File: src/rtl/result_display_seq.sv
// result_display_seq: stores up to DEPTH 16-bit result words and shows one at
// a time as four hex digits on a multiplexed, active-low 7-segment display.
// The shown word advances on each rising edge of a sampled 1 Hz level.
//
// Ports:
//   clk       board clock (all logic runs here)
//   rst       synchronous, active-high reset
//   slow_clk  1 Hz square wave, sampled as a level
//   clear     one-cycle pulse, empties the buffer
//   in_data   result word to store
//   in_valid  in_data valid this cycle
//   in_ready  a slot is free (write = in_valid & in_ready)
//   cur_idx   index of the displayed word
//   an        digit enables, active-low, an[0] rightmost
//   seg       segments {g,f,e,d,c,b,a}, active-low
module result_display_seq #(
    parameter int unsigned DEPTH       = 4,
    parameter int unsigned REFRESH_DIV = 10000
) (
    input  logic                       clk,
    input  logic                       rst,
    input  logic                       slow_clk,
    input  logic                       clear,
    input  logic [15:0]                in_data,
    input  logic                       in_valid,
    output logic                       in_ready,
    output logic [$clog2(DEPTH)-1:0]   cur_idx,
    output logic [3:0]                 an,
    output logic [6:0]                 seg
);

    localparam int unsigned IDX_W  = $clog2(DEPTH);
    localparam int unsigned CNT_W  = IDX_W + 1;
    localparam int unsigned RCNT_W = (REFRESH_DIV > 1) ? $clog2(REFRESH_DIV) : 1;

    localparam logic [CNT_W-1:0]  CNT_FULL  = CNT_W'(DEPTH);
    localparam logic [RCNT_W-1:0] RCNT_LAST = RCNT_W'(REFRESH_DIV - 1);

    localparam logic [3:0] AN_BLANK  = 4'hF;
    localparam logic [6:0] SEG_BLANK = 7'h7F;

    typedef enum logic {
        EMPTY = 1'b0,
        SHOW  = 1'b1
    } state_t;

    state_t              state;
    logic                slow_d;
    logic [CNT_W-1:0]    count;
    logic [15:0]         mem [DEPTH];
    logic [RCNT_W-1:0]   rcnt;
    logic [1:0]          dsel;

    logic                tick_c;
    logic                wr_en_c;
    logic [CNT_W-1:0]    idx_inc_c;
    logic [IDX_W-1:0]    idx_next_c;
    logic [3:0]          nib_c;
    logic [6:0]          seg_dec_c;
    logic [3:0]          an_dec_c;

    // Slot availability; forced low while in reset.
    assign in_ready = ~rst & (count != CNT_FULL);

    // A clear in the same cycle drops the write.
    assign wr_en_c = in_valid & in_ready & ~clear;

    // Rising edge of the sampled slow clock.
    assign tick_c = slow_clk & ~slow_d;

    // Next display index; wraps against the count before any same-cycle write.
    always_comb begin
        idx_inc_c  = CNT_W'(cur_idx) + CNT_W'(1);
        idx_next_c = cur_idx + IDX_W'(1);
        if (idx_inc_c == count) begin
            idx_next_c = '0;
        end
    end

    // Digit select and hex-to-segment decode for the current word.
    always_comb begin
        nib_c    = mem[cur_idx][{dsel, 2'b00} +: 4];
        an_dec_c = ~(4'b0001 << dsel);
        case (nib_c)
            4'h0:    seg_dec_c = 7'h40;
            4'h1:    seg_dec_c = 7'h79;
            4'h2:    seg_dec_c = 7'h24;
            4'h3:    seg_dec_c = 7'h30;
            4'h4:    seg_dec_c = 7'h19;
            4'h5:    seg_dec_c = 7'h12;
            4'h6:    seg_dec_c = 7'h02;
            4'h7:    seg_dec_c = 7'h78;
            4'h8:    seg_dec_c = 7'h00;
            4'h9:    seg_dec_c = 7'h10;
            4'hA:    seg_dec_c = 7'h08;
            4'hB:    seg_dec_c = 7'h03;
            4'hC:    seg_dec_c = 7'h46;
            4'hD:    seg_dec_c = 7'h21;
            4'hE:    seg_dec_c = 7'h06;
            default: seg_dec_c = 7'h0E;
        endcase
    end

    // Word storage; contents are not reset and are don't-care after clear.
    always_ff @(posedge clk) begin
        if (wr_en_c) begin
            mem[count[IDX_W-1:0]] <= in_data;
        end
    end

    // Control FSM, refresh scan and registered display outputs.
    always_ff @(posedge clk) begin
        if (rst) begin
            state   <= EMPTY;
            count   <= '0;
            cur_idx <= '0;
            slow_d  <= 1'b0;
            rcnt    <= '0;
            dsel    <= 2'd0;
            an      <= AN_BLANK;
            seg     <= SEG_BLANK;
        end else begin
            slow_d <= slow_clk;

            // Refresh keeps scanning regardless of clear.
            if (rcnt == RCNT_LAST) begin
                rcnt <= '0;
                dsel <= dsel + 2'd1;
            end else begin
                rcnt <= rcnt + RCNT_W'(1);
            end

            if (state == SHOW) begin
                an  <= an_dec_c;
                seg <= seg_dec_c;
            end else begin
                an  <= AN_BLANK;
                seg <= SEG_BLANK;
            end

            if (clear) begin
                state   <= EMPTY;
                count   <= '0;
                cur_idx <= '0;
            end else begin
                case (state)
                    EMPTY: begin
                        if (wr_en_c) begin
                            state <= SHOW;
                            count <= count + CNT_W'(1);
                        end
                    end
                    SHOW: begin
                        if (tick_c) begin
                            cur_idx <= idx_next_c;
                        end
                        if (wr_en_c) begin
                            count <= count + CNT_W'(1);
                        end
                    end
                    default: begin
                        state <= EMPTY;
                    end
                endcase
            end
        end
    end

endmodule

File: config.mk
export PLATFORM = ihp-sg13g2
export DESIGN_NAME = result_display_seq
export DESIGN_NICKNAME = d
export VERILOG_FILES = /design/src/rtl/result_display_seq.sv
export SDC_FILE = /design/constraint.sdc
export NUM_CORES = 1
export LEC_CHECK = 0
export CORE_MARGIN = 20
export CORE_UTILIZATION = 30
export CTS_BUF_LIST = sg13g2_buf_8 sg13g2_buf_16
export DETAILED_ROUTE_END_ITERATION = 8
export DONT_BUFFER_PORTS = 1
export RECOVER_POWER = 100
export SLEW_MARGIN = 10
export SYNTH_ARGS = -nofsm -noshare
export SYNTH_HDL_FRONTEND = slang
export SYNTH_SLANG_ARGS = --single-unit
File: constraint.sdc
create_clock -name clk -period 1.2 [get_ports clk]
set_input_delay 0.24 -clock clk [delete_from_list [all_inputs] [get_ports clk]]
set_output_delay 0.24 -clock clk [all_outputs]
set_load 0.02 [all_outputs]
==> results of run 1 <==
## cell families after synthesis
logic type                Yosys count  share of synthesized area (%)
AOI/OAI and AO/OA                  23                           2.63
and+or+nand+nor                   105                           10.8
buffers and inverters              29                           4.23
other                               1                         0.0855
muxes                              82                           21.3
DFF                               100                           57.7
xor gates and xnor gates           19                           3.25
## stage by stage
stage / setup TNS, ns / util (%)
6_report: -0.742 / 37.4
2_1_floorplan: -0.197 / -
4_1_cts: -0.544 / 37.5
5_1_grt: -1.43 / 37.4
3_5_place_dp: -0.615 / 34.3
3_3_place_gp: -0.498 / 34.3
## per-layer routing
| metal | vias to the layer above | track usage [%] | part of all wire (%) |
|---|---|---|---|
| Metal5 | - | 0 | 0 |
| Metal4 | 0 | 0 | 0.76 |
| Metal3 | 20 | 7.27 | 45 |
| Metal2 | 1236 | 10.5 | 54 |
| Metal1 | 1548 | - | - |
## state kept, by name (all words and copies together) (netlist names), named ones only
signal	count
state	1
mem	64
seg	7
dsel	2
count	3
rcnt	14
cur_idx	2
slow_d	1
an	4
## area by class of cell
| class | instances | area share [%] |
|---|---|---|
| inverter | 4 | 0.213 |
| clock inverter | 12 | 0.639 |
| tie | 100 | 7.10 |
| sequential | 100 | 47.9 |
| timing repair buffer | 46 | 4.88 |
| multi-input combinational | 229 | 31.9 |
| clock buffer | 17 | 7.33 |
## worst max-delay path: stages, from the launching register on
cell             delay, ns
sg13g2_dfrbpq_2       0.22
sg13g2_buf_2          0.12
sg13g2_mux4_1         0.29
sg13g2_nand2_1        0.07
sg13g2_and4_1         0.19
sg13g2_buf_2          0.11
sg13g2_a21oi_1        0.08
sg13g2_o21ai_1        0.11
## how the worst min path moves through the flow
stage,end,slack [ns],depth (start not counted)
2_1_floorplan,rcnt[0],0.28,1
3_3_place_gp,rcnt[3],0.30,1
3_5_place_dp,dsel[1],0.31,1
4_1_cts,slow_d,0.02,1
5_1_grt,slow_d,0.01,1
6_report,slow_d,0.03,1
## power breakdown
group | total, uW | switching, uW | internal (uW)
registers | 4920 | 105 | 4820
logic | 644 | 274 | 369
clock network | 3010 | 984 | 2020
## synthesized netlist by cell type
master           count  area [um2]
sg13g2_dfrbpq_1    100        4900
sg13g2_mux2_1       66        1200
sg13g2_nor2_1       29         210
sg13g2_nand2_1      25         181
sg13g2_mux4_1       16         610
sg13g2_nand3_1      16         145
sg13g2_a21oi_1      12         109
sg13g2_xor2_1       11         160
sg13g2_buf_4         9         131
sg13g2_buf_2         8        72.6
sg13g2_xnor2_1       8         116
sg13g2_buf_1         6        43.5
sg13g2_nor2b_1       6        54.4
sg13g2_o21ai_1       6        54.4
sg13g2_and2_1        5        45.4
sg13g2_and4_1        4        58.1
sg13g2_inv_1         4        21.8
sg13g2_nand2b_1      4        36.3
sg13g2_nand3b_1      4        50.8
sg13g2_nand4_1       4        43.5
sg13g2_a22oi_1       3        32.5
sg13g2_buf_16        2        90.7
sg13g2_nor4_1        2        21.8
sg13g2_or2_1         2        18.1
sg13g2_or3_1         2        25.4
sg13g2_a21o_1        1        12.7
sg13g2_a21oi_2       1        14.5
sg13g2_and2_2        1        10.9
sg13g2_nand2b_2      1        14.5
sg13g2_tiehi         1        7.26
## repair_timing
| item | 4_1_cts | 5_1_grt |
|---|---|---|
| endpoints found under the hold margin | 5 | 0 |
| resized for setup | 6 | 12 |
| hold buffers | 1 | 0 |
| pin swaps | 3 | 9 |
| setup buffers | 3 | 3 |
| endpoints found under the setup margin | 8 | 8 |
==> qor.tcl, run 1 <==
set qor(dieWidth_um) 208
set qor(finalNonFillerCells) 508
set qor(distinct_cell_type_count_after_synthesis) 30
set qor(grt_first_pass_wirelength_um) 20800
set qor(port_buffers) 0
set qor(seq_area_frac_synth_pct) 57.7
set qor(layout_setup_ws_ns) -0.129
set qor(timing_max_transition_violations_final) 0
set qor(register_bit_total_from_synthesis) 100
set qor(unrepaired_setup_endpoints_after_global_routing) {yes}
set qor(clk-insertion-delay-late_ns) 0.30
set qor(antenna_found_initial) 0
set qor(fanout_violations) 1
set qor(ff2ff_setup_slack_ns) -0.13
set qor(io-pin-count) 35
set qor(globalRoute.totalOverflow) 0
set qor(antenna_violating_nets_post_route) 0
set qor(max_cap_viol) 0
set qor(finalInstanceArea_um2) 10200
set qor(nets) 519
set qor(area.sequential_um2) 4900
set qor(hold_path.startpoint) {slow_clk}
set qor(period_needed_ns) 1.33
set qor(setup.worst_path.class) {reg -> reg}
set qor(dr.first_iter.drc_count) 88
set qor(synth_warnings) 1
set qor(worst_pin_slew_ns) 0.284
set qor(drcViolationCount) 0
set qor(metal2_length_um) 7320
set qor(routed_wire_per_std_cell_um) 26.8
set qor(cts-root-to-sink-buffers) 2
set qor(power_leakage_uw) 1.13
set qor(syn_area_per_cell_um2) 23.6
set qor(layout.cells.most_common) {sg13g2_tiehi}
set qor(post_synth_instance_area_um2) 8490
set qor(coreArea_um2) 27300
set qor(peak_fanout_along_the_critical_path) 4
set qor(antenna_diode_instance_count) 0
set qor(ctsHtreeMaxLevel) 4
set qor(reg2regPathDepth) 7
set qor(max_freq_mhz) 752
set qor(maxSlewHeadroom_pct) 88.7
set qor(clk_pin_slew_ns) 0.03
set qor(largest_net_degree_at_the_start_of_global_routing) 17
set qor(placed_cells) 472
set qor(arrival_ns) 1.49
set qor(hpwlAfterDp_um) 10300
set qor(buffer_type_at_the_clock_tree_root) {sg13g2_buf_8}
set qor(metal3_wirelength_um) 6180
set qor(clkSinkCount) 100
set qor(grt_use_total_pct) 4.36
set qor(crit_path_start_kind) {flip-flop}
set qor(nFillCells) 1666
set qor(dpl_cell_area_um2) 9360
set qor(worst-endpoint-required_ns) 1.36
set qor(layout_worst_path_cycle_share_pct) 111
set qor(power-per-cell-area_nw_per_um2) 839
set qor(hold_viol_final) 0
set qor(initial_utilization_pct) 31.1
set qor(layout-drive-gt1-share_pct) 9.65
set qor(pre_cts_ws_ns) -0.116
set qor(cts_made_buffers) 17
set qor(wl_metal4_um) 104
set qor(status) {finished with violations}
set qor(tritoncts_clock_tree) {done}
set qor(final_cell_mix) {sg13g2_tiehi, sg13g2_dfrbpq_1, sg13g2_mux2_1, sg13g2_buf_1, sg13g2_nor2_1}
set qor(area_used_by_multi_input_combinational_logic_um2) 3260
set qor(worstReg2RegEnd) {seg[1]}
set qor(power.ir.vdd_worst_mv) 20.1
set qor(area.growth.synth_to_final_pct) 20.4
set qor(critPathCaptureType) {flip-flop}
set qor(setup_viol) 7
set qor(area_enclosed_by_the_die_boundary_um2) 43300
set qor(clock_skew_ns) 0.00420
set qor(die_height_um) 208
set qor(drt_pre_antenna_iters) 4
set qor(violations) {max-fanout violations, negative setup slack}
set qor(total_power_uw) 8580
set qor(std_cell_rows) 43
set qor(post_synth_inst_count) 359
set qor(detailroute.via_count) 2804
set qor(taps) 0
set qor(vias_in_the_first_global_route) 2996
set qor(place_congestion) 0.473
set qor(detail_route.wirelength_um) 13600
set qor(routed_via_density) 5.52
set qor(hold_slack_ns) 0.0348
set qor(timing.critical_path.to) {seg[1]}
set qor(timing.hold.worst.class) {in -> reg}
No activity file was read; power rests on OpenSTA's default activity.
==> inputs of run 2 (changes only) <==
--- a/config.mk
+++ b/config.mk
@@ -10,7 +10,6 @@
 export CTS_BUF_LIST = sg13g2_buf_8 sg13g2_buf_16
 export DETAILED_ROUTE_END_ITERATION = 8
 export DONT_BUFFER_PORTS = 1
-export RECOVER_POWER = 100
 export SLEW_MARGIN = 10
 export SYNTH_ARGS = -nofsm -noshare
 export SYNTH_HDL_FRONTEND = slang
==> run 2 against run 1 <==
Clock power barely moved; total power barely moved; largest cell class unchanged; clock skew barely moved; first-iteration DRC count fell by 16%; the flow still finishes with violations (max-fanout violations, negative setup slack).
==> qor.tcl, run 2 (synthesized netlist as in run 1, its figures left out) <==
set qor(buffer_type_at_the_clock_tree_root) {sg13g2_buf_8}
set qor(power_leakage_uw) 1.12 ;# -0.32%
set qor(taps) 0 ;# unchanged
set qor(min_to) {slow_d}
set qor(detailroute.via_count) 2792 ;# -0.43%
set qor(globalRoute.totalOverflow) 0 ;# unchanged
set qor(dieWidth_um) 208 ;# unchanged
set qor(antenna_found_initial) 0 ;# unchanged
set qor(setup_viol) 7 ;# unchanged
set qor(unrepaired_setup_endpoints_after_global_routing) {yes}
set qor(timing.setup.tns_ns) -0.683 ;# +0.0585 ns
set qor(wl_metal4_um) 112 ;# +7.7%
set qor(status) {finished with violations}
set qor(power-per-cell-area_nw_per_um2) 831 ;# -1.0%
set qor(place_congestion) 0.473 ;# unchanged
set qor(worst_pin_slew_ns) 0.255 ;# -0.0291 ns
set qor(arrival_ns) 1.48 ;# about the same
set qor(metal2_length_um) 7330 ;# +0.16%
set qor(die_height_um) 208 ;# unchanged
set qor(antenna_diode_instance_count) 0 ;# unchanged
set qor(reg2regPathDepth) 7 ;# unchanged
set qor(ff2ff_setup_slack_ns) -0.12 ;# about the same
set qor(largest_reg_flops) 64 ;# unchanged
set qor(violations) {max-fanout violations, negative setup slack}
set qor(max_cap_viol) 0 ;# unchanged
set qor(port_buffers) 0 ;# unchanged
set qor(nFillCells) 1657 ;# -0.54%
set qor(maxSlewHeadroom_pct) 89.8 ;# +1.2 points
set qor(top_routing_layer_used) {Metal4}
set qor(vias_in_the_first_global_route) 2996 ;# unchanged
set qor(min_delay_path_depth) 1 ;# unchanged
set qor(period_needed_ns) 1.32 ;# -0.00883 ns
set qor(grt_use_total_pct) 4.36 ;# unchanged
set qor(total_power_uw) 8580 ;# about the same
set qor(clkSinkCount) 100 ;# unchanged
set qor(clk_pin_slew_ns) 0.03 ;# about the same
set qor(layout.cells.most_common) {sg13g2_tiehi}
set qor(worst-endpoint-required_ns) 1.36 ;# about the same
set qor(critPathCaptureType) {flip-flop}
set qor(hold_slack_ns) 0.0353 ;# +0.000460 ns
set qor(max_freq_mhz) 757 ;# +0.67%
set qor(hpwlAfterDp_um) 10300 ;# unchanged
set qor(power.ir.vdd_worst_mv) 21.7 ;# +7.8%
set qor(hold_path.startpoint) {slow_clk}
set qor(timing_max_transition_violations_final) 0 ;# unchanged
set qor(final_cell_mix) {sg13g2_tiehi, sg13g2_dfrbpq_1, sg13g2_mux2_1, sg13g2_nor2_1, sg13g2_nand2_1}
set qor(peak_fanout_along_the_critical_path) 4 ;# unchanged
set qor(layout_setup_ws_ns) -0.120 ;# +0.00883 ns
set qor(io-pin-count) 35 ;# unchanged
set qor(worstReg2RegEnd) {seg[1]}
set qor(drt_pre_antenna_iters) 4 ;# unchanged
set qor(layout_worst_path_cycle_share_pct) 110 ;# -0.74 points
set qor(coreArea_um2) 27300 ;# unchanged
set qor(utilization_pct) 37.8 ;# +0.41 points
set qor(area_enclosed_by_the_die_boundary_um2) 43300 ;# unchanged
set qor(cts_made_buffers) 17 ;# unchanged
set qor(tritoncts_clock_tree) {done}
set qor(setup.worst_path.class) {reg -> reg}
set qor(initial_utilization_pct) 31.1 ;# unchanged
set qor(routed_wire_per_std_cell_um) 26.7 ;# -0.20%
set qor(metal3_wirelength_um) 6130 ;# -0.76%
set qor(area.growth.synth_to_final_pct) 21.7
set qor(fanout_violations) 1 ;# unchanged
set qor(grt_first_pass_wirelength_um) 20800 ;# unchanged
set qor(nets) 519 ;# unchanged
set qor(clk-insertion-delay-late_ns) 0.30 ;# about the same
set qor(antenna_violating_nets_post_route) 0 ;# unchanged
set qor(routed_via_density) 5.50 ;# -0.43%
set qor(clock_skew_ns) 0.00402 ;# -0.000178 ns
set qor(detail_route.wirelength_um) 13600 ;# -0.20%
set qor(std_cell_rows) 43 ;# unchanged
set qor(timing.hold.worst.class) {in -> reg}
set qor(crit_path_start_kind) {flip-flop}
set qor(hold_viol_final) 0 ;# unchanged
set qor(largest_net_degree_at_the_start_of_global_routing) 17 ;# unchanged
set qor(ctsHtreeMaxLevel) 4 ;# unchanged
set qor(cts-root-to-sink-buffers) 2 ;# unchanged
set qor(layout-drive-gt1-share_pct) 11.4 ;# +1.8 points
set qor(drcViolationCount) 0 ;# unchanged
set qor(dr.first_iter.drc_count) 74 ;# -16%
==> run 2: report_power, final <==
group          internal [uW]  total, uW  switching (uW)
logic                    372        645             274
registers               4820       4920             106
clock network           2020       3010             986
total                   7210       8580            1370
==> run 2: area by class of cell <==
type                       count  area [um2]  area share, %
timing repair buffer          46         604           5.85
clock inverter                12        65.3          0.632
multi-input combinational    229        3260           31.6
tie                          100         726           7.02
clock buffer                  17         749           7.25
sequential                   100        4900           47.4
inverter                       4        21.8          0.211
==> run 2: worst max-delay path: stages, from the launching register on <==
cell	delay, ns
sg13g2_dfrbpq_2	0.22
sg13g2_buf_2	0.12
sg13g2_mux4_1	0.29
sg13g2_nand2_1	0.07
sg13g2_and4_1	0.19
sg13g2_buf_2	0.11
sg13g2_a21oi_1	0.08
sg13g2_o21ai_1	0.11
==> run 2: how the worst max path moves through the flow <==
stage / slack, ns / startpoint / end
floorplan: -0.05 / flip-flop / seg[3]
global placement: -0.11 / flip-flop / seg[1]
detailed placement: -0.12 / flip-flop / seg[6]
CTS: -0.1 / flip-flop / seg[6]
global route: -0.21 / flip-flop / seg[0]
finish: -0.12 / flip-flop / seg[1]
==> run 2: per-stage QoR <==
stage	setup WS (ns)	instance area, um2	instances
global placement	-0.107	9360	472
global route	-0.212	10300	508
floorplan	-0.0528	9210	458
CTS	-0.0964	10200	505
finish	-0.120	10300	508
detailed placement	-0.116	9360	472
==> run 2: layer usage <==
layer	vias to the layer above	GRT usage [%]
Metal5	-	0
Metal2	1225	10.5
Metal4	0	0
Metal3	18	7.27
Metal1	1549	-
==> run 2: timing repair <==
item / 4_1_cts / 5_1_grt
hold buffers: 1 / 0
resized for setup: 6 / 12
setup buffers: 3 / 3
pin swaps: 3 / 9
gates cloned: 0 / 0
endpoints found under the hold margin: 5 / 0
endpoints found under the setup margin: 8 / 8
